[config.mk]
export PLATFORM = ihp-sg13g2
export DESIGN_NAME = mem_port_ctrl_flat
export DESIGN_NICKNAME = d
export VERILOG_FILES = /design/src/rtl/mem_port_if.sv /design/src/rtl/mem_port_ctrl.sv /design/src/flat_wrapper.sv
export SDC_FILE = /design/constraint.sdc
export NUM_CORES = 1
export LEC_CHECK = 0
export ABC_AREA = 1
export BUFFER_PORTS_ARGS = -buffer_cell sg13g2_buf_2
export CAP_MARGIN = 30
export CORE_UTILIZATION = 42
export DETAILED_ROUTE_END_ITERATION = 16
export MAX_ROUTING_LAYER = Metal4
export PLACE_DENSITY = 0.82
export SLEW_MARGIN = 30
export SYNTH_ARGS = -nofsm -noshare
export SYNTH_HDL_FRONTEND = slang
export SYNTH_SLANG_ARGS = --single-unit
[constraint.sdc]
create_clock -name clk -period 0.9 [get_ports clk]
set_input_delay 0.045 -clock clk [delete_from_list [all_inputs] [get_ports clk]]
set_output_delay 0.045 -clock clk [all_outputs]
set_load 0.02 [all_outputs]
[src/rtl/mem_port_if.sv]
// Signal bundle between the datapath/memory environment and mem_port_ctrl.
// Holds the datapath request/response side and both main-memory ports.
interface mem_port_if;
  // A request is taken at the rising edge only when req_* is high and the
  // matching a_ready/b_ready is high in that cycle; otherwise it is dropped,
  // so the requester holds or retries. Responses are single-cycle *_valid pulses.
  logic        req_rd;
  logic        req_wr;
  logic        req_fetch;
  logic [31:0] mar;
  logic [31:0] mdr_in;
  logic [31:0] pc;
  logic        a_ready;
  logic        b_ready;
  logic [31:0] mdr;
  logic        mdr_valid;
  logic [7:0]  mbr;
  logic [31:0] mbru;
  logic [31:0] mbrs;
  logic        mbr_valid;
  logic        addr_err;
  logic        proto_err;
  logic        wen_A;
  logic        ren_A;
  logic [31:0] addr_A;
  logic [31:0] wdata_A;
  logic [31:0] rdata_A;
  logic        ren_B;
  logic [31:0] addr_B;
  logic [7:0]  rdata_B;

  modport master (
    output req_rd, req_wr, req_fetch, mar, mdr_in, pc, rdata_A, rdata_B,
    input  a_ready, b_ready, mdr, mdr_valid, mbr, mbru, mbrs, mbr_valid,
           addr_err, proto_err, wen_A, ren_A, addr_A, wdata_A, ren_B, addr_B
  );

  modport slave (
    input  req_rd, req_wr, req_fetch, mar, mdr_in, pc, rdata_A, rdata_B,
    output a_ready, b_ready, mdr, mdr_valid, mbr, mbru, mbrs, mbr_valid,
           addr_err, proto_err, wen_A, ren_A, addr_A, wdata_A, ren_B, addr_B
  );
endinterface

[src/rtl/mem_port_ctrl.sv]
// Mic-1 memory initiator: port A word read/write FSM and port B byte-fetch FSM,
// running independently, with registered strobes and MDR/MBR capture.
module mem_port_ctrl #(
  parameter int MEM_WORDS = 512
) (
  input  logic       clk,
  input  logic       rst_n,
  mem_port_if.slave  bus,
  output logic [1:0] a_state_dbg,
  output logic       b_state_dbg
);

  typedef enum logic [1:0] {A_IDLE = 2'd0, A_RD = 2'd1, A_WR = 2'd2} a_state_t;
  typedef enum logic       {B_IDLE = 1'b0, B_FETCH = 1'b1} b_state_t;

  a_state_t    a_state, a_state_n;
  b_state_t    b_state, b_state_n;

  logic        ren_a_q, ren_a_n;
  logic        wen_a_q, wen_a_n;
  logic [31:0] addr_a_q, addr_a_n;
  logic [31:0] wdata_a_q, wdata_a_n;
  logic [31:0] mdr_q, mdr_n;
  logic        mdr_valid_q, mdr_valid_n;
  logic        proto_err_q, proto_err_n;
  logic        addr_err_a, addr_err_b;
  logic        addr_err_q;
  logic        ren_b_q, ren_b_n;
  logic [31:0] addr_b_q, addr_b_n;
  logic [7:0]  mbr_q, mbr_n;
  logic        mbr_valid_q, mbr_valid_n;

  logic        mar_ok, pc_ok;

  assign mar_ok = bus.mar < 32'(MEM_WORDS);
  assign pc_ok  = (bus.pc >> 2) < 32'(MEM_WORDS);

  always_comb begin
    a_state_n   = a_state;
    ren_a_n     = 1'b0;
    wen_a_n     = 1'b0;
    addr_a_n    = addr_a_q;
    wdata_a_n   = wdata_a_q;
    mdr_n       = mdr_q;
    mdr_valid_n = 1'b0;
    proto_err_n = 1'b0;
    addr_err_a  = 1'b0;
    case (a_state)
      A_IDLE: begin
        // A simultaneous read+write is a protocol error regardless of address.
        if (bus.req_rd && bus.req_wr) begin
          proto_err_n = 1'b1;
        end else if (bus.req_rd || bus.req_wr) begin
          if (!mar_ok) begin
            addr_err_a = 1'b1;
          end else begin
            addr_a_n = bus.mar;
            if (bus.req_wr) begin
              wdata_a_n = bus.mdr_in;
              wen_a_n   = 1'b1;
              a_state_n = A_WR;
            end else begin
              ren_a_n   = 1'b1;
              a_state_n = A_RD;
            end
          end
        end
      end
      A_RD: begin
        mdr_n       = bus.rdata_A;
        mdr_valid_n = 1'b1;
        a_state_n   = A_IDLE;
      end
      A_WR:    a_state_n = A_IDLE;
      default: a_state_n = A_IDLE;
    endcase
  end

  always_comb begin
    b_state_n   = b_state;
    ren_b_n     = 1'b0;
    addr_b_n    = addr_b_q;
    mbr_n       = mbr_q;
    mbr_valid_n = 1'b0;
    addr_err_b  = 1'b0;
    case (b_state)
      B_IDLE: begin
        if (bus.req_fetch) begin
          if (!pc_ok) begin
            addr_err_b = 1'b1;
          end else begin
            addr_b_n  = bus.pc;
            ren_b_n   = 1'b1;
            b_state_n = B_FETCH;
          end
        end
      end
      B_FETCH: begin
        // addr_B is left untouched here: memory picks the byte lane from it.
        mbr_n       = bus.rdata_B;
        mbr_valid_n = 1'b1;
        b_state_n   = B_IDLE;
      end
      default: b_state_n = B_IDLE;
    endcase
  end

  always_ff @(posedge clk or negedge rst_n) begin
    if (!rst_n) begin
      a_state     <= A_IDLE;
      b_state     <= B_IDLE;
      ren_a_q     <= 1'b0;
      wen_a_q     <= 1'b0;
      addr_a_q    <= '0;
      wdata_a_q   <= '0;
      mdr_q       <= '0;
      mdr_valid_q <= 1'b0;
      proto_err_q <= 1'b0;
      addr_err_q  <= 1'b0;
      ren_b_q     <= 1'b0;
      addr_b_q    <= '0;
      mbr_q       <= '0;
      mbr_valid_q <= 1'b0;
    end else begin
      a_state     <= a_state_n;
      b_state     <= b_state_n;
      ren_a_q     <= ren_a_n;
      wen_a_q     <= wen_a_n;
      addr_a_q    <= addr_a_n;
      wdata_a_q   <= wdata_a_n;
      mdr_q       <= mdr_n;
      mdr_valid_q <= mdr_valid_n;
      proto_err_q <= proto_err_n;
      addr_err_q  <= addr_err_a | addr_err_b;
      ren_b_q     <= ren_b_n;
      addr_b_q    <= addr_b_n;
      mbr_q       <= mbr_n;
      mbr_valid_q <= mbr_valid_n;
    end
  end

  assign bus.a_ready   = (a_state == A_IDLE);
  assign bus.b_ready   = (b_state == B_IDLE);
  assign bus.ren_A     = ren_a_q;
  assign bus.wen_A     = wen_a_q;
  assign bus.addr_A    = addr_a_q;
  assign bus.wdata_A   = wdata_a_q;
  assign bus.mdr       = mdr_q;
  assign bus.mdr_valid = mdr_valid_q;
  assign bus.proto_err = proto_err_q;
  assign bus.addr_err  = addr_err_q;
  assign bus.ren_B     = ren_b_q;
  assign bus.addr_B    = addr_b_q;
  assign bus.mbr       = mbr_q;
  assign bus.mbru      = {24'b0, mbr_q};
  assign bus.mbrs      = {{24{mbr_q[7]}}, mbr_q};
  assign bus.mbr_valid = mbr_valid_q;
  assign a_state_dbg   = a_state;
  assign b_state_dbg   = b_state;

endmodule

[src/flat_wrapper.sv]
// flat-port wrapper written by rule: the top's interface ports become plain ports
module mem_port_ctrl_flat 
#(
  parameter int MEM_WORDS = 512
)
  (clk, rst_n, a_state_dbg, b_state_dbg, bus_req_rd, bus_req_wr, bus_req_fetch, bus_mar, bus_mdr_in, bus_pc, bus_rdata_A, bus_rdata_B, bus_a_ready, bus_b_ready, bus_mdr, bus_mdr_valid, bus_mbr, bus_mbru, bus_mbrs, bus_mbr_valid, bus_addr_err, bus_proto_err, bus_wen_A, bus_ren_A, bus_addr_A, bus_wdata_A, bus_ren_B, bus_addr_B);
  mem_port_if bus_i ();
  input  logic clk;
  input  logic rst_n;
  output logic [1:0] a_state_dbg;
  output logic b_state_dbg;
  input wire logic [$bits(bus_i.req_rd)-1:0] bus_req_rd;
  input wire logic [$bits(bus_i.req_wr)-1:0] bus_req_wr;
  input wire logic [$bits(bus_i.req_fetch)-1:0] bus_req_fetch;
  input wire logic [$bits(bus_i.mar)-1:0] bus_mar;
  input wire logic [$bits(bus_i.mdr_in)-1:0] bus_mdr_in;
  input wire logic [$bits(bus_i.pc)-1:0] bus_pc;
  input wire logic [$bits(bus_i.rdata_A)-1:0] bus_rdata_A;
  input wire logic [$bits(bus_i.rdata_B)-1:0] bus_rdata_B;
  output wire logic [$bits(bus_i.a_ready)-1:0] bus_a_ready;
  output wire logic [$bits(bus_i.b_ready)-1:0] bus_b_ready;
  output wire logic [$bits(bus_i.mdr)-1:0] bus_mdr;
  output wire logic [$bits(bus_i.mdr_valid)-1:0] bus_mdr_valid;
  output wire logic [$bits(bus_i.mbr)-1:0] bus_mbr;
  output wire logic [$bits(bus_i.mbru)-1:0] bus_mbru;
  output wire logic [$bits(bus_i.mbrs)-1:0] bus_mbrs;
  output wire logic [$bits(bus_i.mbr_valid)-1:0] bus_mbr_valid;
  output wire logic [$bits(bus_i.addr_err)-1:0] bus_addr_err;
  output wire logic [$bits(bus_i.proto_err)-1:0] bus_proto_err;
  output wire logic [$bits(bus_i.wen_A)-1:0] bus_wen_A;
  output wire logic [$bits(bus_i.ren_A)-1:0] bus_ren_A;
  output wire logic [$bits(bus_i.addr_A)-1:0] bus_addr_A;
  output wire logic [$bits(bus_i.wdata_A)-1:0] bus_wdata_A;
  output wire logic [$bits(bus_i.ren_B)-1:0] bus_ren_B;
  output wire logic [$bits(bus_i.addr_B)-1:0] bus_addr_B;
  assign bus_i.req_rd = bus_req_rd;
  assign bus_i.req_wr = bus_req_wr;
  assign bus_i.req_fetch = bus_req_fetch;
  assign bus_i.mar = bus_mar;
  assign bus_i.mdr_in = bus_mdr_in;
  assign bus_i.pc = bus_pc;
  assign bus_i.rdata_A = bus_rdata_A;
  assign bus_i.rdata_B = bus_rdata_B;
  assign bus_a_ready = bus_i.a_ready;
  assign bus_b_ready = bus_i.b_ready;
  assign bus_mdr = bus_i.mdr;
  assign bus_mdr_valid = bus_i.mdr_valid;
  assign bus_mbr = bus_i.mbr;
  assign bus_mbru = bus_i.mbru;
  assign bus_mbrs = bus_i.mbrs;
  assign bus_mbr_valid = bus_i.mbr_valid;
  assign bus_addr_err = bus_i.addr_err;
  assign bus_proto_err = bus_i.proto_err;
  assign bus_wen_A = bus_i.wen_A;
  assign bus_ren_A = bus_i.ren_A;
  assign bus_addr_A = bus_i.addr_A;
  assign bus_wdata_A = bus_i.wdata_A;
  assign bus_ren_B = bus_i.ren_B;
  assign bus_addr_B = bus_i.addr_B;
  mem_port_ctrl #(.MEM_WORDS(MEM_WORDS)) u_core (.clk(clk), .rst_n(rst_n), .bus(bus_i), .a_state_dbg(a_state_dbg), .b_state_dbg(b_state_dbg));
endmodule
---- After elaboration in Yosys (flattened, before gate mapping) ----
Index checks and enable logic that the tools add are counted.
cells by class
  order comparisons ....................... 2
  eq/ne operators ......................... 4
  mux-type cells .......................... 30
  bitwise operators ....................... 3
  reductions and logical operators ........ 7
operator list
  kind                    number
  $lt A32 B10 Y1 const B  1
  $lt A30 B10 Y1 const B  1
  $mux W1                 24
  $mux W2                 5
  $reduce_and A3 Y1       2
  $reduce_and A5 Y1       1
  $ne A2 B1 Y1 const B    2
  $reduce_and A4 Y1       1
  $eq A2 B1 Y1 const B    1
  $logic_not A2 Y1        1
  $ne A2 B2 Y1 const B    1
  $not A1 Y1              2
  $pmux W1 S2             1
  $logic_and A1 B1 Y1     1
  $logic_or A1 B1 Y1      1
  $or A1 B1 Y1            1
storage, ports and cells
  bits in registers ....................... 146
  input port bits ......................... 141
  output and inout bits ................... 212
  logic and storage cells ................. 60

---- Logic depth before layout (Yosys ltp) ----
  depth in word-level cells ............... 6
  depth in mapped cells ................... 10
  depth with buffers taken out ............ 8

---- Least setup slack after synthesis ----
Ideal clock, no wire load.
  path kind ............................... register to register
  start point ............................. register u_core.a_state[0] (netlist: u_core.a_state_dbg[0])
  end point ............................... register u_core.wdata_a_q[10] (netlist: u_core.bus.wdata_A[10])
  setup time .............................. 0.120 ns
  arrival time ............................ 0.930 ns
  data required time ...................... 0.780 ns
  setup slack ............................. -0.149 ns
  cell stages (with the launch flop) ...... 9
  buffers on the path ..................... 2
  clock period less this slack ............ 1.049 ns
  cells stage by stage .................... dfrbpq_1 -> nor2_2 -> o21ai_1 -> nor2_2 -> nand3_1 -> buf_4 -> buf_8 -> nand2_1 -> nand2_1
between the ends
  longest elaborated chain between the ends .. 2
RTL lines
  item                                line                  source
  from (decl)                         mem_port_ctrl.sv:16   a_state_t a_state, a_state_n;
  from (signal assigned)              mem_port_ctrl.sv:125  a_state <= a_state_n;
  $logic_not A2 Y1                    --
  named net bus_a_ready               flat_wrapper.sv:20    output wire logic [$bits(bus_i.a_ready)-1:0] bus_a_ready;
  $reduce_and A5 Y1 (no source line)  --
  to (signal assigned)                mem_port_ctrl.sv:130  wdata_a_q <= wdata_a_n;
  to (decl)                           mem_port_ctrl.sv:22   logic [31:0] wdata_a_q, wdata_a_n;
The timed path passes the listed nets, and every way through them passes these cells.
A chain may end at the register's enable or synchronous reset.

---- Final worst setup path ----
  start point ............................. register u_core.a_state[1] (netlist: u_core.a_state_dbg[1])
  end point ............................... register u_core.wdata_a_q[5] (netlist: u_core.bus.wdata_A[5])
between the ends
  longest elaborated chain between the ends .. 2
RTL lines
  item                                line                 source
  $logic_not A2 Y1                    mem_port_ctrl.sv:48  case (a_state)
  $reduce_and A5 Y1 (no source line)  --
No other way between the ends.

==> reports/metrics.csv <==
stage,metric,value,unit
cells_and_area,fillers,955,
route,DRT iter0 DRCs,432,
global_routing,first-pass GRT wire length,48920,um
worst_setup_path,Reg-to-Reg End,u_core.bus.wdata_A[5],
sta,final slew viol count,0,
yosys,post-synthesis cell type count,21,
worst_setup_path,Setup Crit Path Kind,reg -> reg,
cells_and_area,"Core Util, Final",73.77,%
pwr,VDD IR max,11760,uV
cells_and_area,Area Overhead vs Synth,73.13,%
yosys,top-count cell post-synth,dfrbpq_1,
cells_and_area,n_diodes,0,
worst_setup_path,WP data arrival,1300,ps
worst_setup_path,FF-to-FF setup slack,-150,ps
global_routing,vias in the first global route,5882,
yosys,post-synthesis mux area share,6.713,%
worst_setup_path,type of origin of the critical path,register,
clocking,Clock Latency Late Sink,380,ps
sta,Slew HR,89.81,%
route,Metal4 routed WL,2273,um
floorplanning,Die ar.,38200,um^2
floorplanning,Die W,195.4,um
route,DR DRC count,0,
cells_and_area,fin area,18720,um^2
yosys,dominant cell type by area after synthesis,dfrbpq_1,
pwr,PwrDens,924.2,nW/um^2
hold_path,worst hold path class,in -> reg,
pwr,leak pwr,650.2,nW
route,WL Metal3,14580,um
route,number of detailed-route iterations in the first pass,5,
yosys,yosys warns,1,
clocking,clk sink count,145,
worst_setup_path,required time worst endpoint,1150,ps
floorplanning,Top Ports,353,
yosys,synth top area cells,"dfrbpq_1, nand2_1, mux2_1",
sta,Worst Tran Pin Value,255.5,ps
floorplanning,Die Y,195.4,um
worst_setup_path,Worst R2R Path Depth,8,
route,Vias/cell,5.525,
global_routing,largest net degree at the start of global routing,17,
global_routing,gr usage total,16.16,%
yosys,Mapped Area,10810,um^2
sta,Post-Route Skew,12.15,ps
floorplanning,Rows,42,
clocking,clock buffer count from CTS,49,
sta,worst setup margin,-152.3,ps
floorplanning,core area,25380,um^2
hold_path,Hold Startpoint,bus_req_fetch,
sta,unrepaired setup endpoints after global routing,true,
sta,max frequency,0.9503,GHz
yosys,largest family of logic cells by synthesized area,simple AND/OR/NAND/NOR gates,
cells_and_area,share of layout cells above drive strength 1,43.63,%
floorplanning,Starting Density,42.61,%
clocking,H-Tree Depth,5,
placement,Final HPWL DP,22640,um
cells_and_area,fin cells,1084,
floorplanning,TAP cells,0,
route,Wirelength per Cell,34.99,um
yosys,register area share after synthesis,65.70,%
global_routing,initial antenna violation count,0,
hold_path,Hold EP,u_core.bus.addr_err,
route,Metal2 WL,21080,um
run,number of max-cap violations,0,
placement,PortBufs,328,
sta,period utilisation layout,116.9,%
yosys,Post-synth top cells,"dfrbpq_1, nand2_1, buf_1, nand3_1, mux2_1",
sta,crit path time final,1052,ps
clocking,"Clk pin slew, worst setup/hold paths",30,ps
yosys,"flops & latches, synth",145,
global_routing,Overflow after GRT,0,
worst_setup_path,crit-path max FO,8,
route,Detail Route Antenna Nets,0,
yosys,Yosys top cell area share,65.70,%
placement,dpl cells,909,
clocking,root buffer cell,buf_8,
route,Post-Route WL,37930,um
outcome,status,"complete, but fails checks",
placement,placer congestion estimate,0.7591,
sta,Final Hold Fails,0,
clocking,Clock Tree Buf Depth,3,
yosys,post-synthesis xor/xnor area fraction,0,%
sta,Setup Viol. Count Final,117,
worst_setup_path,start of the worst register-to-register path,u_core.a_state_dbg[1],
outcome,failing checks,"max-fanout violations, negative setup slack",
cells_and_area,nets@finish,1211,
hold_path,hold depth,5,
worst_setup_path,crit end category,register,
yosys,Compound-Gate Fraction of Synth Area,0.08391,%
yosys,Syn Area/Cell,19.48,um^2
placement,Setup WS pre-CTS,-152.2,ps
yosys,area share of and/or/nand/nor cells after synthesis,20.04,%
clocking,CTS tree,built,
placement,Placed Area,14320,um^2
sta,pins over their fanout limit,1,
yosys,Gate Count Post-Synth,555,
yosys,Synth Flop Type,dfrbpq_1,
route,vias,5989,
-- stage by stage --
step	hold WS (ps)	setup TNS (ps)	power, W
after floorplan	142.0	-6438	0.008921
after global placement	217.1	-5615	0.009262
after detailed placement	217.9	-7385	0.009271
after CTS	21.94	-6518	0.01715
after global routing	31.04	-17590	0.01767
final	40.20	-8725	0.01730
-- how the worst max path moves through the flow --
stage                                      from                     end  slack [ps]  depth (start not counted)
after floorplan           u_core.a_state_dbg[1]  u_core.bus.wdata_A[10]        -110                          8
after global placement              bus_mar[19]     u_core.bus.addr_err        -130                         11
after detailed placement            bus_mar[19]    u_core.bus.addr_A[6]        -150                         11
after CTS                 u_core.a_state_dbg[1]   u_core.bus.addr_A[12]        -120                          8
after global routing      u_core.a_state_dbg[0]   u_core.bus.wdata_A[5]        -230                          8
final                     u_core.a_state_dbg[1]   u_core.bus.wdata_A[5]        -150                          8
-- critical path, cell delays in order, from the launching register on --
cell,delay [ps]
dfrbpq_2,180
nor2_2,70
o21ai_1,100
nor2_2,100
buf_1,100
buf_8,90
buf_8,80
nand3_1,140
nand2_2,70
-- placed cells by master (no fill, tap or decap), types with 22 or more instances in the layout --
cell	count
buf_1	45
nor2b_1	24
tielo	24
dfrbpq_1	141
nand2_1	99
inv_1	22
and2_1	25
mux2_1	40
buf_2	330
buf_16	40
buf_8	64
nor2_1	32
dlygate4sd3_1	95
nand3_1	55
-- flip-flops by register name (all words and copies together), names as in the netlist --
name / cells
u_core.bus.addr_B: 32
u_core.b_state_dbg: 1
u_core.bus.mdr_valid: 1
u_core.bus.proto_err: 1
u_core.bus.addr_A: 32
u_core.bus.mbr: 8
u_core.bus.addr_err: 1
u_core.bus.wdata_A: 32
u_core.bus.mdr: 32
u_core.bus.wen_A: 1
u_core.bus.mbr_valid: 1
u_core.bus.ren_A: 1
u_core.a_state_dbg: 2
-- logic make-up (layout without fill, tap and decap cells) --
family	Yosys count	count (layout)
and+or+nand+nor	268	268
DFF	145	145
AOI/OAI and AO/OA	1	1
muxes	40	40
other	1	24
buffers and inverters	100	606
-- power breakdown --
group | total (W) | switching, W | internal [W]
combinational | 0.000790 | 0.000330 | 0.000459
sequential | 0.00872 | 0.000000760 | 0.00872
clock | 0.00779 | 0.00246 | 0.00533
-- repair_timing --
item	4_1_cts	5_1_grt
gates resized for setup	45	53
pin swaps	1	3
setup buffers	9	7
setup endpoints to repair	125	144
hold buffers	95	0
hold endpoints to repair	96	0
-- final cells by class --
cell class | count | area [um^2] | area share (%)
inverter | 8 | 45.36 | 0.2423
clock inverter | 15 | 81.65 | 0.4362
clock buffer | 50 | 1511 | 8.074
timing repair buffer | 533 | 6815 | 36.41
sequential | 145 | 7111 | 37.99
multi-input combinational | 309 | 2981 | 15.93
tie | 24 | 174.2 | 0.9305
-- metal layers --
layer	vias up	track usage [%]	part of all wire, %
Metal3	279	16.14	38
Metal4	0	0.7301	6.0
Metal5	-	-	0
Metal1	2860	-	-
Metal2	2850	31.60	56
(Power assumes the default switching activity.)
